==> src/rtl/three_input_merge_pkg.sv <==
// Shared types and constants for the 3:1 controlled merge.
package merge_pkg;
    localparam int SEL_W = 2;
    localparam int NUM_IN = 3;
    localparam logic [SEL_W-1:0] SEL_ILLEGAL = 2'd3;

    typedef enum logic [1:0] {
        IDLE      = 2'd0,
        WAIT_DATA = 2'd1,
        SEND      = 2'd2
    } merge_state_t;

    // Ready mask for the lane a select token points at; illegal select maps to no lane.
    function automatic logic [NUM_IN-1:0] sel_onehot(input logic [SEL_W-1:0] s);
        logic [NUM_IN-1:0] oh;
        oh = '0;
        case (s)
            2'd0:    oh = 3'b001;
            2'd1:    oh = 3'b010;
            2'd2:    oh = 3'b100;
            default: oh = 3'b000;
        endcase
        return oh;
    endfunction
endpackage

==> src/rtl/three_input_merge_if.sv <==
// Select/lane/result valid-ready bundle for the 3:1 merge.
interface three_input_merge_if #(parameter int WIDTH = 24);
    import merge_pkg::*;

    logic              s_valid;
    logic              s_ready;
    logic [SEL_W-1:0]  s_data;
    logic [NUM_IN-1:0] l_valid;
    logic [NUM_IN-1:0] l_ready;
    logic [WIDTH-1:0]  l_data0;
    logic [WIDTH-1:0]  l_data1;
    logic [WIDTH-1:0]  l_data2;
    logic              r_valid;
    logic              r_ready;
    logic [WIDTH-1:0]  r_data;

    modport master (
        output s_valid, s_data, l_valid, l_data0, l_data1, l_data2, r_ready,
        input  s_ready, l_ready, r_valid, r_data
    );

    modport slave (
        input  s_valid, s_data, l_valid, l_data0, l_data1, l_data2, r_ready,
        output s_ready, l_ready, r_valid, r_data
    );
endinterface

==> src/rtl/three_input_merge_out_reg.sv <==
// Valid/ready holding register: loads a word, holds it under backpressure.
module merge_out_reg #(
    parameter int WIDTH = 24
) (
    input  logic             clk,
    input  logic             rst,
    input  logic             load_i,
    input  logic [WIDTH-1:0] data_i,
    input  logic             ready_i,
    output logic             valid_o,
    output logic [WIDTH-1:0] data_o
);
    logic             valid_q;
    logic [WIDTH-1:0] data_q;

    always_ff @(posedge clk) begin
        if (rst) begin
            valid_q <= 1'b0;
            data_q  <= '0;
        end else if (load_i) begin
            valid_q <= 1'b1;
            data_q  <= data_i;
        end else if (valid_q && ready_i) begin
            valid_q <= 1'b0;
        end
    end

    assign valid_o = valid_q;
    assign data_o  = data_q;
endmodule

==> src/rtl/three_input_merge.sv <==
// 3:1 controlled merge: select token, then one word from the chosen lane, then output.
// Optional THREE_MERGE_ERR_EN adds a sticky err flag and a saturating illegal-token counter.
module three_input_merge
    import merge_pkg::*;
#(
    parameter int WIDTH = 24
) (
    input  logic               clk,
    input  logic               rst,
    three_input_merge_if.slave bus,
    output logic               err
);
    merge_state_t     state_q, state_d;
    logic [SEL_W-1:0] sel_q, sel_d;
    logic [NUM_IN-1:0] lane_oh;
    logic             load;
    logic [WIDTH-1:0] mux_data;

    assign lane_oh = sel_onehot(sel_q);

    // Readies depend only on state/sel so no valid input can loop back into them.
    always_comb begin
        state_d     = state_q;
        sel_d       = sel_q;
        load        = 1'b0;
        bus.s_ready = (state_q == IDLE);
        bus.l_ready = '0;
        case (state_q)
            IDLE: begin
                if (bus.s_valid) begin
                    sel_d = bus.s_data;
                    if (bus.s_data != SEL_ILLEGAL) state_d = WAIT_DATA;
                end
            end
            WAIT_DATA: begin
                bus.l_ready = lane_oh;
                if ((bus.l_valid & lane_oh) != '0) begin
                    load    = 1'b1;
                    state_d = SEND;
                end
            end
            SEND: begin
                if (bus.r_valid && bus.r_ready) state_d = IDLE;
            end
            default: state_d = IDLE;
        endcase
    end

    always_comb begin
        case (sel_q)
            2'd0:    mux_data = bus.l_data0;
            2'd1:    mux_data = bus.l_data1;
            default: mux_data = bus.l_data2;
        endcase
    end

    always_ff @(posedge clk) begin
        if (rst) begin
            state_q <= IDLE;
            sel_q   <= '0;
        end else begin
            state_q <= state_d;
            sel_q   <= sel_d;
        end
    end

    merge_out_reg #(.WIDTH(WIDTH)) u_out (
        .clk     (clk),
        .rst     (rst),
        .load_i  (load),
        .data_i  (mux_data),
        .ready_i (bus.r_ready),
        .valid_o (bus.r_valid),
        .data_o  (bus.r_data)
    );

`ifdef THREE_MERGE_ERR_EN
    logic       err_q;
    logic [3:0] ill_cnt_q;
    logic       ill_fire;

    assign ill_fire = (state_q == IDLE) && bus.s_valid && (bus.s_data == SEL_ILLEGAL);

    always_ff @(posedge clk) begin
        if (rst) begin
            err_q     <= 1'b0;
            ill_cnt_q <= '0;
        end else if (ill_fire) begin
            err_q <= 1'b1;
            if (ill_cnt_q != 4'hF) ill_cnt_q <= ill_cnt_q + 4'd1;
        end
    end

    assign err = err_q;
`else
    assign err = 1'b0;
`endif
endmodule
==> src/flat_wrapper.sv <==
// flat-port wrapper written by rule: the top's interface ports become plain ports
module three_input_merge_flat import merge_pkg::*;
#(
    parameter int WIDTH = 24
)
  (clk, rst, err, bus_s_valid, bus_s_data, bus_l_valid, bus_l_data0, bus_l_data1, bus_l_data2, bus_r_ready, bus_s_ready, bus_l_ready, bus_r_valid, bus_r_data);
  three_input_merge_if #(.WIDTH(WIDTH)) bus_i ();
  input  logic clk;
  input  logic rst;
  output logic err;
  input wire logic [$bits(bus_i.s_valid)-1:0] bus_s_valid;
  input wire logic [$bits(bus_i.s_data)-1:0] bus_s_data;
  input wire logic [$bits(bus_i.l_valid)-1:0] bus_l_valid;
  input wire logic [$bits(bus_i.l_data0)-1:0] bus_l_data0;
  input wire logic [$bits(bus_i.l_data1)-1:0] bus_l_data1;
  input wire logic [$bits(bus_i.l_data2)-1:0] bus_l_data2;
  input wire logic [$bits(bus_i.r_ready)-1:0] bus_r_ready;
  output wire logic [$bits(bus_i.s_ready)-1:0] bus_s_ready;
  output wire logic [$bits(bus_i.l_ready)-1:0] bus_l_ready;
  output wire logic [$bits(bus_i.r_valid)-1:0] bus_r_valid;
  output wire logic [$bits(bus_i.r_data)-1:0] bus_r_data;
  assign bus_i.s_valid = bus_s_valid;
  assign bus_i.s_data = bus_s_data;
  assign bus_i.l_valid = bus_l_valid;
  assign bus_i.l_data0 = bus_l_data0;
  assign bus_i.l_data1 = bus_l_data1;
  assign bus_i.l_data2 = bus_l_data2;
  assign bus_i.r_ready = bus_r_ready;
  assign bus_s_ready = bus_i.s_ready;
  assign bus_l_ready = bus_i.l_ready;
  assign bus_r_valid = bus_i.r_valid;
  assign bus_r_data = bus_i.r_data;
  three_input_merge #(.WIDTH(WIDTH)) u_core (.clk(clk), .rst(rst), .bus(bus_i), .err(err));
endmodule
==> config.mk <==
export PLATFORM = ihp-sg13g2
export DESIGN_NAME = three_input_merge_flat
export DESIGN_NICKNAME = d
export VERILOG_FILES = /design/src/rtl/three_input_merge_pkg.sv /design/src/rtl/three_input_merge_if.sv /design/src/rtl/three_input_merge_out_reg.sv /design/src/rtl/three_input_merge.sv /design/src/flat_wrapper.sv
export SDC_FILE = /design/constraint.sdc
export NUM_CORES = 1
export LEC_CHECK = 0
export BUFFER_PORTS_ARGS = -buffer_cell sg13g2_buf_2
export CORE_MARGIN = 20
export CORE_UTILIZATION = 52
export CTS_CLUSTER_SIZE = 7
export DETAILED_ROUTE_END_ITERATION = 10
export PLACE_DENSITY = 0.92
export SLEW_MARGIN = 20
export SYNTH_ARGS = -nofsm -noshare
export SYNTH_HDL_FRONTEND = slang
export SYNTH_SLANG_ARGS = --single-unit
==> constraint.sdc <==
create_clock -name clk -period 1.95 [get_ports clk]
set_input_delay 0.195 -clock clk [delete_from_list [all_inputs] [get_ports clk]]
set_output_delay 0.195 -clock clk [all_outputs]
set_load 0.05 [all_outputs]
# After elaboration in Yosys (flattened, before gate mapping)
# Index checks and enable logic that the tools add are counted.
[word_totals]
register_bits = 29
inputBits = 81
out_inout_bits = 30
word_cells = 33
[op_classes]
eq_ne = 9
muxes = 12
bitwise_logic = 1
n_reduce_logical = 7
[op_table]
columns = ["operator", "count"]
rows = [
  ["$pmux 24 s2", 1],
  ["$pmux 3 s3", 1],
  ["$mux 2", 4],
  ["$ne 2x2->1 const B", 3],
  ["$pmux 2 s3", 1],
  ["$eq 2x1->1 const B", 2],
  ["$eq 2x2->1 const B", 2],
  ["$logic_not 2->1", 2],
  ["$mux 1", 4],
  ["$ne 2x1->1 const B", 2],
  ["$reduce_and 4->1", 1],
  ["$and 3x3->3", 1],
  ["$mux 3", 1],
  ["$reduce_bool 3->1", 1],
  ["$reduce_and 2->1", 1],
  ["$reduce_bool 2->1", 1],
  ["$logic_and 1x1->1", 1],
]

# Depth between registers and ports, before layout
# Gate-level depths: netlist (run 1).
[logic_depth]
depth_word = 7
ltp_mapped = 7
mapped_depth_nobuf = 4

# Cells and area by module
# From an unflattened synthesis (run 1), not the netlist that was laid out.
[unflattened]
hier_cells = 254
hier_area_um2 = 3581.6
[by_module_without_submodules]
columns = ["mod", "instances", "cells_each", "area_per_inst_um2", "seq_area_each_um2"]
rows = [
  ["merge_out_reg", 1, 109, 2117.4, 1224.7],
  ["three_input_merge", 1, 145, 1464.2, 196.0],
]

# Least setup slack after synthesis (run 1)
# OpenSTA, ideal clock, no wires.
[synth_timing]
path_kind = "flip-flop to flip-flop"
start = "register u_core.sel_q[1]"
end = "register u_core.u_out.data_q[0] (netlist: u_core.u_out.data_o[0])"
arrival_time_ns = 1.060
required_time_ns = 1.832
path_slack_ns = 0.772
path_stages_with_launch = 8
path_buffers = 3
period_less_slack_ns = 1.178
path_cell_list = "dfrbpq_1 -> buf_8 -> nor2b_2 -> nor2b_2 -> a22oi_1 -> buf_4 -> buf_16 -> mux2_1"
[synth_between]
elab_chain_cells = 6
[synth_lines]
columns = ["element", "line_no", "rtl"]
rows = [
  ["start, declared", "three_input_merge.sv:14", "logic [SEL_W-1:0] sel_q, sel_d;"],
  ["start signal, assigned", "three_input_merge.sv:63", "sel_q <= sel_d;"],
  ["$eq 2x2->1 (tied with other cells)", "three_input_merge_pkg.sv:17", "case (s)"],
  ["$pmux 3 s3", "three_input_merge_pkg.sv:17", ""],
  ["$and 3x3->3", "three_input_merge.sv:37", "if ((bus.l_valid & lane_oh) != '0) begin"],
  ["$reduce_bool 3->1", "three_input_merge.sv:37", ""],
  ["$mux 1", "three_input_merge.sv:37", ""],
  ["$mux 1", "three_input_merge.sv:28", "case (state_q)"],
  ["end signal, assigned", "three_input_merge_out_reg.sv:22", "data_q <= data_i;"],
  ["end, declared", "three_input_merge_out_reg.sv:14", "logic [WIDTH-1:0] data_q;"],
]
# Parallel ways exist; a longest one is shown, timed or not.
# A chain may end at the register's enable or synchronous reset.

# Worst setup path in the final report (run 1)
[layout_timing]
start = "register u_core.sel_q[1]"
end = "register u_core.u_out.data_q[21] (netlist: u_core.u_out.data_o[21])"
# Same word-level chain as after synthesis.

==> flow_metrics.tcl, run 1 <==
set metrics [dict create \
    yosysUniqueCellTypes 21 \
    switching_share 0.2139 \
    dieArea_sq_um 15310 \
    grt_first_pass_wirelength_mm 13.51 \
    syn_avg_cell_area_sq_um 16.49 \
    fin_crit_ns 1.451 \
    drive_gt1_frac 0.3218 \
    taps 0 \
    drv_fanout 0 \
    worst-path-max-fanout 8 \
    dieHeight_um 123.7 \
    seq_power_share 0.573 \
    numPortBuffers 109 \
    vias 1894 \
    grt_usage 0.08064 \
    area_growth_pct 34.69 \
    synth.ff_latch_count 29 \
    route.detailed.drc 0 \
    critical_path_class "reg -> reg" \
    gp_congestion 0.5853 \
    antenna_found_initial 0 \
    cp_slowest_stage_delay_ns 0.35 \
    total_power_uw 1501 \
    cts_buffers 9 \
    synth_top_cell_by_area "dfrbpq_1" \
    wire_per_inst_um 23.45 \
    p_leak_uw 0.1377 \
    p_clk_frac 0.211 \
    fin_ws_ns 0.4994 \
    fin_nets 456 \
    drt_pass1_iterations 4 \
    share_comb_of_total_power 0.216 \
    synth_compound_area_frac 0.08560 \
    cts_htree_levels 3 \
    grt.metal3_usage 0.1282 \
    setup.worst_path.end_class "flop" \
    hp-class "in -> reg" \
    drv_cap 0 \
    cts_root_buf "buf_4" \
    hold_viol 0 \
    final.period_utilization 0.7439 \
    metal2_usage 0.2006 \
    ctsHoldBuffers 0 \
    cp_slowest_cell "a22oi_1" \
    drv_slew 0 \
    grt_max_degree 9 \
    syn_area_sq_um 3645 \
    intPower_uw 1180 \
    rows 21 \
    ir_drop_uv 1992 \
    path_cells "buf_1 > nor2_1 > a22oi_1 > buf_1 > mux2_1" \
    synthCells 221 \
    synthSimpleGateAreaFrac 0.2046 \
    drtIter0Drc 57 \
    n_antenna_cell 0 \
    start_util 0.5498 \
    grt_pass1_vias 2003 \
    arrival_ns 1.55 \
    grt_setup_unrepaired "no" \
    overflow 0 \
    grt.busiest_layer "Metal2" \
    cts_sinks 29 \
    final_antenna_net_count 0 \
    setup_viol 0 \
    synth.area.top_cells "dfrbpq_1 (39%), mux2_1 (24%), nand2b_1 (6.7%), o21ai_1 (6.5%), nor2b_1 (6.0%)" \
    yosys-mux-area-fraction 0.2439 \
    clock_latency_ns 0.22 \
    synth_comb_area_leader "multiplexers" \
    fmax_mhz 689.4 \
    synth_seq_area_share 0.3898 \
    start_kind "flop" \
    skew_ns 0.005435 \
    netlist.area_leader.share 0.3898 \
    path_clk_slew_ns 0.03 \
    postCtsSetupBuffers 0 \
    outcome "complete, no violations" \
    slew_headroom 0.8265 \
    yosys_warnings 1 \
    post_drt_via_cell_ratio 5.037 \
    routed_wl_mm 8.818 \
    crit_top_cell "buf_1" \
    top_level_ports 111 \
    power_density_nw_per_um2 305.7 \
    critPathRequiredTime_ns 2.05 \
    use_metal4 0.003343 \
    tightest_slew_ns 0.4350 \
    clock_path_buffers 2 \
    dp_hpwl_mm 7.502 \
    dieWidth_um 123.7 \
    final.setup.tns_ns 0 \
    pre_cts_ws_ns 0.5102 \
    synth_xor_xnor_area_share 0 \
    cts_tree "done" \
    ctsResizeCount 0 \
    coreArea_sq_um 6630 \
    p_sw_uw 321.0 \
]
cell type report:
class                           count  area [sq um]
Timing Repair Buffer              134          1172
Fill cell                         322          1720
Clock inverter                      3         16.33
Multi-Input combinational cell    170          1947
Clock buffer                        9         130.6
Tie cell                           30         217.7
Sequential cell                    29          1421
Inverter                            1         5.443
synth_stat cells:
cell type / instances
tielo: 1
dfrbpq_1: 29
nor2_1: 27
mux2_1: 49
nand2_1: 3
o21ai_1: 26
a22oi_1: 2
nor2b_1: 24
a21oi_1: 6
buf_16: 2
nand3b_1: 1
buf_4: 1
tiehi: 1
nand2b_1: 27
nor3_1: 2
and2_1: 1
nor2b_2: 2
buf_8: 2
buf_2: 2
buf_1: 12
inv_1: 1
power groups by stage:
stage | registers (uW) | logic, uW | clock network, uW
global placement | 867 | 315 | 0
finish | 860 | 324 | 316
CTS | 860 | 324 | 325
floorplan | 907 | 191 | 0
detailed placement | 869 | 322 | 0
global route | 862 | 350 | 351
metal layers:
layer   routed length [um]  vias to the layer above
Metal2                4610                      817
Metal1                   -                     1040
Metal4                 244                        3
Metal3                3956                       34
Metal5                   7                        -
per-stage QoR:
| step | utilization | cells | area, sq um | hold WS [ns] |
|---|---|---|---|---|
| finish | 0.7406 | 376 | 4910 | 0.1616 |
| global route | 0.7406 | 376 | 4910 | 0.1377 |
| CTS | 0.7406 | 376 | 4910 | 0.1493 |
| detailed placement | 0.7184 | 364 | 4763 | 0.3162 |
| global placement | 0.7184 | 364 | 4763 | 0.3096 |
| floorplan | - | 249 | 3848 | 0.3008 |
state kept, by name, summed over array words and instances (netlist names):
name                  count
u_core.state_q            2
u_core.u_out.data_o      24
u_core.sel_q              2
u_core.u_out.valid_o      1
worst max-delay path, delay by kind of cell, from the launching register on:
kind / cells / cell delay, ns
AOI/OAI and AO/OA: 1 / 0.35
buffers and inverters: 2 / 0.47
DFF: 1 / 0.23
muxes: 1 / 0.22
and+or+nand+nor: 1 / 0.08
cells in the final DEF, fill, tap and decap left out, drive strengths merged:
cell | synthesis | layout
nor2 | 27 | 27
nand2b | 27 | 27
dfrbpq | 29 | 29
tielo | 1 | 1
inv | 1 | 4
a21oi | 6 | 6
tiehi | 1 | 29
and2 | 1 | 1
nand3b | 1 | 1
a22oi | 2 | 2
nor2b | 26 | 26
o21ai | 26 | 26
mux2 | 49 | 49
buf | 19 | 143
nor3 | 2 | 2
nand2 | 3 | 3
logic make-up after synthesis:
family,after synthesis
other,2
buffers and inverters,20
and+or+nand+nor,87
DFF,29
muxes,49
AOI/OAI and AO/OA,34
final timing paths:
kind	startpoint	end	slack (ns)	cells past startpoint
setup / recovery	u_core.sel_q[1]	u_core.u_out.data_o[21]	0.50	5
hold / removal	bus_s_data[1]	u_core.sel_q[1]	0.16	3
setup reg to reg	u_core.sel_q[1]	u_core.u_out.data_o[21]	0.50	5
hold reg to reg	u_core.u_out.valid_o	u_core.u_out.valid_o	0.33	2
Power figures use the tool's default switching activity.
==> inputs of run 2 (changes only) <==
--- a/config.mk
+++ b/config.mk
@@ -6,11 +6,12 @@
 export NUM_CORES = 1
 export LEC_CHECK = 0
 export BUFFER_PORTS_ARGS = -buffer_cell sg13g2_buf_2
+export CORE_ASPECT_RATIO = 0.5
 export CORE_MARGIN = 20
-export CORE_UTILIZATION = 52
+export CORE_UTILIZATION = 44
 export CTS_CLUSTER_SIZE = 7
 export DETAILED_ROUTE_END_ITERATION = 10
-export PLACE_DENSITY = 0.92
+export PLACE_DENSITY = 0.83
 export SLEW_MARGIN = 20
 export SYNTH_ARGS = -nofsm -noshare
 export SYNTH_HDL_FRONTEND = slang
==> constraint.sdc (replaced) <==
create_clock -name clk -period 1.3 [get_ports clk]
set_input_delay 0.13 -clock clk [delete_from_list [all_inputs] [get_ports clk]]
set_output_delay 0.13 -clock clk [all_outputs]
set_load 0.05 [all_outputs]
==> flow_metrics.tcl, run 2 (synthesis results as in run 1) <==
set metrics [dict create \
    outcome "complete, no violations" \
    clock_path_buffers 2 \
    fin_ws_ns 0.1405 \
    routed_wl_mm 9.123 \
    start_util 0.4703 \
    drv_cap 0 \
    mostFrequentLayoutCells "buf_2 (115), mux2_1 (49), dfrbpq_1 (29), tiehi (29)" \
    p_leak_uw 0.2036 \
    dieHeight_um 104.4 \
    mostFrequentLayoutCell "buf_2" \
    overflow 0 \
    drtIter0Drc 115 \
    total_power_uw 2262 \
    hold_viol 0 \
    critical_path_class "reg -> reg" \
    setup.worst_path.end_class "flop" \
    grt.busiest_layer "Metal2" \
    taps 0 \
    finalNonFillerCells 378 \
    grt_first_pass_wirelength_mm 13.20 \
    post_drt_via_cell_ratio 4.992 \
    worst-path-max-fanout 7 \
    start_kind "flop" \
    cts_buffers 9 \
    metal2_usage 0.2076 \
    slew_headroom 0.9396 \
    cts_sinks 29 \
    place_area_sq_um 4759 \
    fmax_mhz 862.5 \
    cts_htree_levels 3 \
    pre_cts_ws_ns 0.05045 \
    n_antenna_cell 0 \
    grt_setup_unrepaired "no" \
    setup_viol 0 \
    arrival_ns 1.26 \
    ctsHoldBuffers 0 \
    critPathRequiredTime_ns 1.40 \
    drive_gt1_frac 0.3333 \
    area_growth_pct 35.34 \
    path_clk_slew_ns 0.04 \
    ir_drop_uv 5147 \
    gp_congestion 0.5303 \
    tightest_slew_ns 0.1515 \
    use_metal4 0 \
    dp_cells 363 \
    drt_pass1_iterations 4 \
    final_antenna_net_count 0 \
    fin_nets 458 \
    hp-class "in -> reg" \
    skew_ns 0.005360 \
    dieArea_sq_um 17610 \
    coreArea_sq_um 7751 \
    antenna_found_initial 0 \
    grt_pass1_vias 1895 \
    grt.metal3_usage 0.08291 \
    grt_usage 0.06829 \
    drv_slew 0 \
    power_density_nw_per_um2 458.5 \
    grt_max_degree 9 \
    rows 16 \
    dieWidth_um 168.7 \
    wire_per_inst_um 24.13 \
    numPortBuffers 109 \
    fin_area_sq_um 4933 \
    final.period_utilization 0.8919 \
    vias 1887 \
    cts_root_buf "buf_4" \
    top_level_ports 111 \
    fin_crit_ns 1.159 \
    dp_hpwl_mm 7.860 \
    drv_fanout 0 \
    cts_tree "done" \
    final.setup.tns_ns 0 \
    largest_reg_flops 24 \
    route.detailed.drc 0 \
    clock_latency_ns 0.22 \
]
-- run 2: final cells by class --
type | instances | area (sq um)
flip-flops and latches | 29 | 1421
fillers | 415 | 2818
repair buffers | 136 | 1196
inverters | 1 | 5.443
clock inverters | 3 | 16.33
clock buffers | 9 | 130.6
tie cells | 30 | 217.7
multi-input cells | 170 | 1947
-- run 2: timing repair --
item	4_1_cts	5_1_grt
setup buffers	0	3
resized for setup	0	2
endpoints found under the setup margin	0	20
-- run 2: metrics by stage --
step / hold WS, ns / util
floorplan: 0.2358 / -
global placement: 0.3040 / 0.6140
detailed placement: 0.3142 / 0.6140
CTS: 0.08590 / 0.6330
global route: 0.09064 / 0.6365
finish: 0.09581 / 0.6365
-- run 2: final timing paths --
check	slack, ns	cells after the start	from	endpoint
setup / recovery	0.14	7	u_core.sel_q[1]	u_core.u_out.data_o[9]
hold / removal	0.1	3	bus_s_data[0]	u_core.sel_q[0]
setup reg to reg	0.14	7	u_core.sel_q[1]	u_core.u_out.data_o[9]
hold reg to reg	0.33	2	u_core.u_out.valid_o	u_core.u_out.valid_o
-- run 2: power breakdown --
group          total [uW]  switching (uW)  internal (uW)
registers            1290            19.2           1270
logic                 491             248            243
clock network         482             222            259
-- run 2: routing by layer --
layer	vias up	wire length [um]
Metal5	-	0
Metal4	0	124
Metal3	29	2837
Metal2	813	6162
Metal1	1045	-
-- run 2: critical path, cell delays in order (launching register included) --
cell and delay (ns):
dfrbpq_1 0.22, buf_1 0.15, buf_1 0.18, buf_1 0.18, nand2b_1 0.08, o21ai_1 0.06, nor2_1 0.05, mux2_1 0.12
==> inputs of run 3 (changes only) <==
--- a/config.mk
+++ b/config.mk
@@ -6,7 +6,7 @@
 export NUM_CORES = 1
 export LEC_CHECK = 0
 export BUFFER_PORTS_ARGS = -buffer_cell sg13g2_buf_2
-export CORE_ASPECT_RATIO = 0.5
+export CORE_ASPECT_RATIO = 1.5
 export CORE_MARGIN = 20
 export CORE_UTILIZATION = 44
 export CTS_CLUSTER_SIZE = 7
==> flow_metrics.tcl, run 3 (synthesis results as in run 1) <==
set metrics [dict create \
    gp_congestion 0.5478 \
    setup_viol 0 \
    cts_tree "done" \
    wire_per_inst_um 23.46 \
    vias 1879 \
    cts_htree_levels 3 \
    final.setup.tns_ns 0 \
    mostFrequentLayoutCells "buf_2 (112), mux2_1 (49), dfrbpq_1 (29), tiehi (29)" \
    taps 0 \
    start_util 0.4659 \
    r2r-start "u_core.sel_q[0]" \
    hp-start "bus_s_data[1]" \
    arrival_ns 1.27 \
    top_level_ports 111 \
    grt_pass1_vias 1904 \
    area_growth_pct 35.84 \
    ctsHoldBuffers 0 \
    cts_sinks 29 \
    numPortBuffers 109 \
    clock_path_buffers 2 \
    coreArea_sq_um 7824 \
    drv_slew 0 \
    drv_fanout 0 \
    setup.worst_path.end_class "flop" \
    drtIter0Drc 94 \
    final.period_utilization 0.8977 \
    final_antenna_net_count 0 \
    drv_cap 0 \
    dieArea_sq_um 17320 \
    drive_gt1_frac 0.3272 \
    grt_max_degree 9 \
    dp_hpwl_mm 7.728 \
    power_density_nw_per_um2 454.5 \
    overflow 0 \
    ir_drop_uv 7314 \
    n_antenna_cell 0 \
    dieHeight_um 151.5 \
    post_drt_via_cell_ratio 4.958 \
    fmax_mhz 856.9 \
    rows 28 \
    ctsResizeCount 0 \
    largest_reg_flops 24 \
    mostFrequentLayoutCell "buf_2" \
    critical_path_class "reg -> reg" \
    outcome "complete, no violations" \
    clock_latency_ns 0.22 \
    p_leak_uw 0.2048 \
    antenna_found_initial 0 \
    cts_buffers 9 \
    grt_usage 0.07227 \
    route.detailed.drc 0 \
    fin_crit_ns 1.167 \
    start_kind "flop" \
    tightest_slew_ns 0.2303 \
    postCtsSetupBuffers 0 \
    grt_setup_unrepaired "no" \
    grt_first_pass_wirelength_mm 13.08 \
    path_clk_slew_ns 0.04 \
    critPathRequiredTime_ns 1.40 \
    drt_pass1_iterations 4 \
    fin_nets 459 \
    slew_headroom 0.9081 \
    fin_ws_ns 0.1330 \
    crit_start "u_core.sel_q[0]" \
    whs_ns 0.08655 \
    cts_root_buf "buf_4" \
    pre_cts_ws_ns 0.1385 \
    dieWidth_um 114.3 \
    worst-path-max-fanout 8 \
    skew_ns 0.002626 \
    hp-class "in -> reg" \
    routed_wl_mm 8.892 \
    hold_viol 0 \
]
[run 3: final cells by class]
type / instances / area, sq um
Fill cell: 440 / 2872
Multi-Input combinational cell: 170 / 1947
Sequential cell: 29 / 1421
Timing Repair Buffer: 137 / 1214
Tie cell: 30 / 217.7
Clock buffer: 9 / 130.6
Clock inverter: 3 / 16.33
Inverter: 1 / 5.443
[run 3: per-layer routing]
| layer | track usage | wire (um) | vias up |
|---|---|---|---|
| Metal1 | - | - | 1046 |
| Metal2 | 0.2078 | 5543 | 803 |
| Metal3 | 0.08795 | 3095 | 30 |
| Metal4 | 0.005579 | 253 | 0 |
| Metal5 | 0 | 0 | - |
[run 3: metrics by stage]
step,instances,utilization,area (sq um),total power (uW)
3_5_place_dp,367,0.6139,4803,1791
2_1_floorplan,249,-,3848,1647
4_1_cts,379,0.6327,4950,2268
5_1_grt,379,0.6329,4952,2342
3_3_place_gp,367,0.6139,4803,1782
6_report,379,0.6329,4952,2251
[run 3: worst max-delay path, stage by stage, from the launching register on]
cell and delay, ns:
dfrbpq_1 0.26, mux2_1 0.21, a22oi_1 0.13, buf_8 0.12, buf_2 0.14, mux2_1 0.19
[run 3: worst paths after layout]
kind / to / slack [ns] / cells after the start
max: u_core.u_out.data_o[9] / 0.13 / 5
min: u_core.sel_q[1] / 0.09 / 3
max reg2reg: u_core.u_out.data_o[9] / 0.13 / 5
min reg2reg: u_core.u_out.valid_o / 0.33 / 2
[run 3: report_power, final]
part           internal [uW]  switching [uW]  total [uW]
combinational            245             242         487
clock                    259             214         473
sequential              1270            19.8        1290
total                   1780             475        2250
